**src/rtl/move_fetch_seq.sv**
```systemverilog
// Move-instruction fetch sequencer: gathers src dev/addr and tgt dev/addr words
// from the IR stream, range-checks device IDs and presents one transfer command.
module move_fetch_seq #(
  parameter int DATA_WIDTH  = 16,
  parameter int NUM_DEVICES = 8,
  parameter int CNT_WIDTH   = 8
) (
  input  logic                  clk,
  input  logic                  rst_n,
  input  logic                  i_flush,
  input  logic                  i_ir_valid,
  input  logic [DATA_WIDTH-1:0] i_ir,
  output logic                  o_ir_ready,
  output logic                  o_target_device_flag,
  output logic                  o_cmd_valid,
  input  logic                  i_cmd_ready,
  output logic [DATA_WIDTH-1:0] o_src_device,
  output logic [DATA_WIDTH-1:0] o_src_address,
  output logic [DATA_WIDTH-1:0] o_tgt_device,
  output logic [DATA_WIDTH-1:0] o_tgt_address,
  output logic                  o_cmd_err,
  output logic [CNT_WIDTH-1:0]  o_inst_count
);

  typedef enum logic [2:0] {
    S_SRC_DEV  = 3'd0,
    S_SRC_ADDR = 3'd1,
    S_TGT_DEV  = 3'd2,
    S_TGT_ADDR = 3'd3,
    S_ISSUE    = 3'd4
  } state_t;

  // One extra bit so NUM_DEVICES == 2**DATA_WIDTH is representable.
  localparam logic [DATA_WIDTH:0] DEV_LIMIT = (DATA_WIDTH+1)'(NUM_DEVICES);

  state_t state;
  logic   accept;
  logic   src_err;
  logic   tgt_err;

  assign o_ir_ready = (state == S_SRC_DEV) || (state == S_SRC_ADDR) ||
                      (state == S_TGT_DEV) || (state == S_TGT_ADDR);
  assign o_target_device_flag = (state == S_TGT_DEV);
  assign accept  = i_ir_valid & o_ir_ready;
  assign src_err = {1'b0, o_src_device} >= DEV_LIMIT;
  assign tgt_err = {1'b0, o_tgt_device} >= DEV_LIMIT;

  always_ff @(posedge clk) begin
    if (!rst_n) begin
      state         <= S_SRC_DEV;
      o_cmd_valid   <= 1'b0;
      o_src_device  <= '0;
      o_src_address <= '0;
      o_tgt_device  <= '0;
      o_tgt_address <= '0;
      o_cmd_err     <= 1'b0;
      o_inst_count  <= '0;
    end else if (state == S_ISSUE) begin
      // A completed handshake wins over flush so the command is still counted.
      if (i_cmd_ready) begin
        o_inst_count <= o_inst_count + CNT_WIDTH'(1);
        state        <= S_SRC_DEV;
        o_cmd_valid  <= 1'b0;
      end else if (i_flush) begin
        state       <= S_SRC_DEV;
        o_cmd_valid <= 1'b0;
      end
    end else if (i_flush) begin
      state       <= S_SRC_DEV;
      o_cmd_valid <= 1'b0;
    end else begin
      case (state)
        S_SRC_DEV: if (accept) begin
          o_src_device <= i_ir;
          state        <= S_SRC_ADDR;
        end
        S_SRC_ADDR: if (accept) begin
          o_src_address <= i_ir;
          state         <= S_TGT_DEV;
        end
        S_TGT_DEV: if (accept) begin
          o_tgt_device <= i_ir;
          state        <= S_TGT_ADDR;
        end
        S_TGT_ADDR: if (accept) begin
          o_tgt_address <= i_ir;
          o_cmd_err     <= src_err | tgt_err;
          o_cmd_valid   <= 1'b1;
          state         <= S_ISSUE;
        end
        default: begin
          state       <= S_SRC_DEV;
          o_cmd_valid <= 1'b0;
        end
      endcase
    end
  end

endmodule

```
**config.mk**
```make
export PLATFORM = ihp-sg13g2
export DESIGN_NAME = move_fetch_seq
export DESIGN_NICKNAME = d
export VERILOG_FILES = /design/src/rtl/move_fetch_seq.sv
export SDC_FILE = /design/constraint.sdc
export NUM_CORES = 1
export LEC_CHECK = 0
export BUFFER_PORTS_ARGS = -buffer_cell sg13g2_buf_2
export CAP_MARGIN = 15
export CORE_MARGIN = 22
export CORE_UTILIZATION = 29
export CTS_BUF_LIST = sg13g2_buf_8
export DETAILED_ROUTE_END_ITERATION = 8
export GPL_ROUTABILITY_DRIVEN = 1
export PLACE_DENSITY = 0.53
export SLEW_MARGIN = 20
export SYNTH_ARGS = -nofsm -noshare
export SYNTH_HDL_FRONTEND = slang
export SYNTH_SLANG_ARGS = --single-unit
```
**constraint.sdc**
```tcl
create_clock -name clk -period 1.2 [get_ports clk]
set_clock_uncertainty 0.1 [all_clocks]
set_input_delay 0 -clock clk [delete_from_list [all_inputs] [get_ports clk]]
set_output_delay 0 -clock clk [all_outputs]
set_load 0.05 [all_outputs]
```
==> flow_summary.ini, run 1 <==
[setup_path]
crit_buf_inv = 5
cpMostUsedCell = buf_8
crit_slowest_cell = dlygate4sd3_1
crit_required_ns = 1.21
timing_worst_setup_path_type = primary input to register
path_max_fanout = 8
cp-start-kind = primary input
end_kind = register
cpLargestDelayFamily = buffers and inverters
cp_slowest_stage_delay_ns = 0.36
path_cells = dlygate4sd3_1 > buf_2 > nor2_1 > nand3_1 > buf_4 > buf_8 > buf_8 > mux2_1 > and2_1
arrival_ns = 1.15

[detailed_routing]
metal4_length_um = 51
drcViolationCount = 0
ant_nets = 0
wire_per_inst_um = 26.91
wl_metal3_um = 6886
via_count = 2733
vias_per_cell = 4.969
initialDrtViolationCount = 124
wl_metal2_um = 7862
wirelength_um = 14800
first_pass_iters = 4

[final_layout]
area_delta_synth_final_pct = 36.14
drive_gt1_share_pct = 25.09
nets = 570
diodes = 0

[floorplanning]
die_x_um = 193.3
io_pins = 97
die_y_um = 193.3
n_tap_cell = 0
die_area_um2 = 37370
num_rows = 39
start_util_pct = 29.48
core_um2 = 21940

[synth]
syn_avg_cell_area_um2 = 20.66
ys.warnings.count = 1
ys_seq_area_share_pct = 58.33
ys_ff_latch = 77
syn_inst = 313
synth.distinct_cells = 28
synth_area_um2 = 6467

[clocking]
clock_path_buffers = 2
clkLatencyLatePin_ns = 0.23
numCtsBuffers = 17
htree_num_levels = 4
cts_root_buffer = buf_8
clkTransAtPathRegs_ns = 0.03
clock-sinks = 77
cts_tree = done

[timing]
slew_headroom_pct = 90.13
finalSetupTns_ns = 0
fin_ws_ns = 0.05865
hold_viol = 0
fin_crit_sh_pct = 95.11
worstMarginPinSlew_ns = 0.2474
drv_fanout = 1
max_freq_mhz = 876.2
finalSetupViolCount = 0
drv_slew = 0
period_minus_slack_ns = 1.141

[grt]
grt_pass1_wl_um = 21890
grt_use_total_pct = 5.506
antenna_found_initial = 0
grt_max_degree = 17
grt_pass1_vias = 2979
gr-total-overflow = 0

[power]
vdd_drop_max_mv = 3.981
p_leak_nw = 869.4
total_power_mw = 5.612
power_density_nw_per_um2 = 637.5

[placement]
dpl.hpwl_um = 11630
gp_congestion = 0.5195
port_buffers = 96
post-place-ws_ns = -0.05331

[run_status]
violations = fanout limit
status = finished, violations left

[flow_run]
maxCapViolations = 0

[worst_hold_path]
hold_path_class = primary input to register
-- path summary, 6_finish.rpt --
kind | from | endpoint | slack [ns] | cells after the start
min reg2reg | o_tgt_address[1] | o_tgt_address[1] | 0.20 | 2
max | i_flush | o_src_device[14] | 0.06 | 9
max reg2reg | state[0] | o_src_address[7] | 0.08 | 6
min | i_ir_valid | state[2] | 0.06 | 5
-- through the flow --
stage	utilization, %	instances	instance area (um2)	hold WS (ns)
after floorplan	-	389	7020	0.005604
after global placement	36.29	501	7960	0.1031
after detailed placement	36.29	501	7960	0.1117
after CTS	39.99	547	8773	0.04706
after global routing	40.13	550	8803	0.08501
final	40.13	550	8803	0.06250
-- cell usage in the layout (no fill, tap or decap), drive strengths merged --
cell         instances
or3                  4
xor2                 2
nand2b              21
and4                 1
inv                  7
and3                 1
nand3b               1
nand2               23
xnor2                3
tiehi               77
buf                157
nand3                5
or2                  1
nor3                 3
nor4                 8
mux2                46
and2                47
a21oi               26
o21ai                5
dfrbpq              77
nor2                11
dlygate4sd3         20
nand4                4
-- synthesized netlist by cell type --
master    instances  share of area (%)
dfrbpq_1         77                 58
and2_1           47                6.6
mux2_1           46                 13
a21oi_1          26                3.6
nand2_1          23                2.6
nand2b_1         20                2.8
nor2_1           10                1.1
buf_1             7               0.79
nor4_1            7                1.2
buf_4             6                1.3
buf_8             6                2.2
nand3_1           5               0.70
o21ai_1           5               0.70
inv_1             4               0.34
nand4_1           4               0.67
or3_1             4               0.79
xnor2_1           3               0.67
nor3_1            2               0.28
xor2_1            2               0.45
and3_1            1               0.20
and4_2            1               0.25
nand2b_2          1               0.22
nand3b_1          1               0.20
nor2_2            1               0.17
nor3_2            1               0.25
nor4_2            1               0.34
or2_2             1               0.17
tiehi             1               0.11
-- cells by family after synthesis --
group,synth area share [%]
buffers and inverters,4.658
xor gates and xnor gates,1.122
other,0.1122
muxes,12.91
DFF,58.33
and+or+nand+nor,18.52
AOI/OAI and AO/OA,4.349
-- area by class of cell --
cell class / instances / area [um2]
Multi-Input combinational cell: 212 / 2390
Clock inverter: 3 / 16.33
Fill cell: 1383 / 13130
Timing Repair Buffer: 160 / 1637
Clock buffer: 17 / 401.0
Tie cell: 77 / 558.8
Sequential cell: 77 / 3778
Inverter: 4 / 23.59
-- worst reg2reg max path, delay by kind of cell (launching register included) --
kind                   cells  stage delay, ns
DFF                        1            0.23
and+or+nand+nor            2            0.21
muxes                      1            0.15
buffers and inverters      3            0.32
-- per-layer routing --
metal   global-route usage [%]  up-vias  share of wire [%]
Metal3                   9.175       14                 47
Metal1                       -     1515                  -
Metal4                       0        0               0.34
Metal5                       0        -                  0
Metal2                   13.31     1204                 53
-- registers in the layout, summed over array words and instances, names as in the netlist --
register       flops
o_tgt_address     16
o_cmd_err          1
o_tgt_device      16
o_src_address     16
o_src_device      16
state              3
o_cmd_valid        1
o_inst_count       8
-- what timing repair did --
| action | 4_1_cts | 5_1_grt |
|---|---|---|
| pin swaps | 3 | 2 |
| endpoints found under the hold margin | 72 | 0 |
| hold buffers | 20 | 0 |
| endpoints found under the setup margin | 32 | 49 |
| setup buffers | 6 | 3 |
| resized for setup | 4 | 5 |
-- report_power, final --
group          total, mW  switching, mW  internal [mW]
Clock               1.72          0.687           1.04
Sequential          3.54         0.0176           3.52
Combinational      0.348          0.196          0.152
Total               5.61          0.901           4.71
(Power assumes the default switching activity.)
==> run 2: changes to the inputs <==
- PLACE_DENSITY: 0.53 -> not set
==> flow_summary.ini, run 2 (synthesized netlist as in run 1, its figures left out) <==
[detailed_routing]
vias_per_cell = 4.958
initialDrtViolationCount = 95
ant_nets = 0
metal4_length_um = 69
wire_per_inst_um = 26.97
drcViolationCount = 0
wl_metal3_um = 6416
via_count = 2732
wirelength_um = 14860
wl_metal2_um = 8373
first_pass_iters = 4

[setup_path]
end_kind = register
cp-startpoint = i_flush
arrival_ns = 1.17
r2r_end = o_inst_count[7]
timing_worst_setup_path_type = primary input to register
regToRegStartpoint = state[1]
crit_path_end = o_src_address[14]
rrSetupSlack_ns = 0.05
path_max_fanout = 7
crit_required_ns = 1.21
cp-start-kind = primary input
r2r_cells = 7

[run_status]
status = finished, violations left
violations = fanout limit

[floorplanning]
n_tap_cell = 0
die_y_um = 193.3
die_area_um2 = 37370
io_pins = 97
core_um2 = 21940
die_x_um = 193.3
start_util_pct = 29.48
num_rows = 39

[placement]
dpl.hpwl_um = 11690
post-place-ws_ns = -0.01690
gp_congestion = 0.5252
place_inst = 501
port_buffers = 96

[flow_run]
maxCapViolations = 0

[final_layout]
stdcell_count = 551
mostFrequentLayoutCell = buf_2
nets = 571
diodes = 0
area_delta_synth_final_pct = 36.39
nFillCells = 1400
layout_common_cells = 102 x buf_2, 77 x tiehi, 74 x dfrbpq_1
drive_gt1_share_pct = 25.05

[clocking]
clkLatencyLatePin_ns = 0.23
cts_root_buffer = buf_8
htree_num_levels = 4
cts_tree = done
clock_path_buffers = 2
clkTransAtPathRegs_ns = 0.03
clock-sinks = 77
numCtsBuffers = 17

[timing]
period_minus_slack_ns = 1.163
drv_slew = 0
fin_ws_ns = 0.03700
drv_fanout = 1
finalSetupTns_ns = 0
slew_headroom_pct = 90.76
finalSetupViolCount = 0
worstMarginPinSlew_ns = 0.2317
max_freq_mhz = 859.8
hold_viol = 0
fin_crit_sh_pct = 96.92

[grt]
grt_use_total_pct = 5.487
antenna_found_initial = 0
grt_pass1_wl_um = 21730
gr-total-overflow = 0
grt_pass1_vias = 2940
grt_max_degree = 17

[worst_hold_path]
hold_path_class = register to register

[power]
p_leak_nw = 863.1
power_density_nw_per_um2 = 636.8
vdd_drop_max_mv = 6.098
run 2: worst min path at each step:
stage,start,to,slack [ns],cells after the start
3_3_place_gp,i_ir[15],o_tgt_address[15],0.11,3
6_report,o_tgt_device[1],o_tgt_device[1],0.20,2
3_5_place_dp,i_ir[1],o_tgt_device[1],0.12,3
2_1_floorplan,i_ir[10],o_tgt_address[10],0.006,2
4_1_cts,o_tgt_device[1],o_tgt_device[1],0.21,2
5_1_grt,o_tgt_address[8],o_tgt_address[8],0.22,2
run 2: critical path, stage by stage:
cell and delay [ns]:
dlygate4sd3_1 0.36, buf_2 0.10, nor2_1 0.09, nand4_1 0.16, buf_1 0.20, mux2_1 0.17
and2_1 0.08
run 2: area by class of cell:
| cell class | count | area (um2) | share of cell area [%] |
|---|---|---|---|
| Clock buffer | 17 | 401.0 | 4.546 |
| Clock inverter | 3 | 16.33 | 0.1851 |
| Multi-Input combinational cell | 212 | 2393 | 27.13 |
| Sequential cell | 77 | 3778 | 42.83 |
| Tie cell | 77 | 558.8 | 6.336 |
| Timing Repair Buffer | 161 | 1649 | 18.70 |
| Inverter | 4 | 23.59 | 0.2674 |
run 2: timing repair:
action / CTS / global route
resized for setup: 1 / 7
pin swaps: 1 / 4
endpoints found under the setup margin: 11 / 34
hold buffers: 21 / 0
hold endpoints to repair: 71 / 0
setup buffers: 1 / 8
run 2: stage by stage:
| stage | power, mW | hold slack, ns | util [%] | instance area [um2] |
|---|---|---|---|---|
| 2_1_floorplan | 3.759 | 0.005604 | - | 7020 |
| 3_3_place_gp | 3.874 | 0.1097 | 36.36 | 7976 |
| 3_5_place_dp | 3.878 | 0.1166 | 36.36 | 7976 |
| 4_1_cts | 5.665 | 0.2059 | 39.87 | 8745 |
| 5_1_grt | 5.799 | 0.2152 | 40.21 | 8820 |
| 6_report | 5.616 | 0.2011 | 40.21 | 8820 |
run 2: layer usage:
layer	GRT usage, %	share of wire, %
Metal5	0	0
Metal4	0	0.46
Metal3	8.679	43
Metal2	13.87	56
run 2: power by group:
part | total (mW) | switching, mW | internal (mW)
clock network | 1.73 | 0.690 | 1.04
logic | 0.349 | 0.196 | 0.152
registers | 3.54 | 0.0185 | 3.52
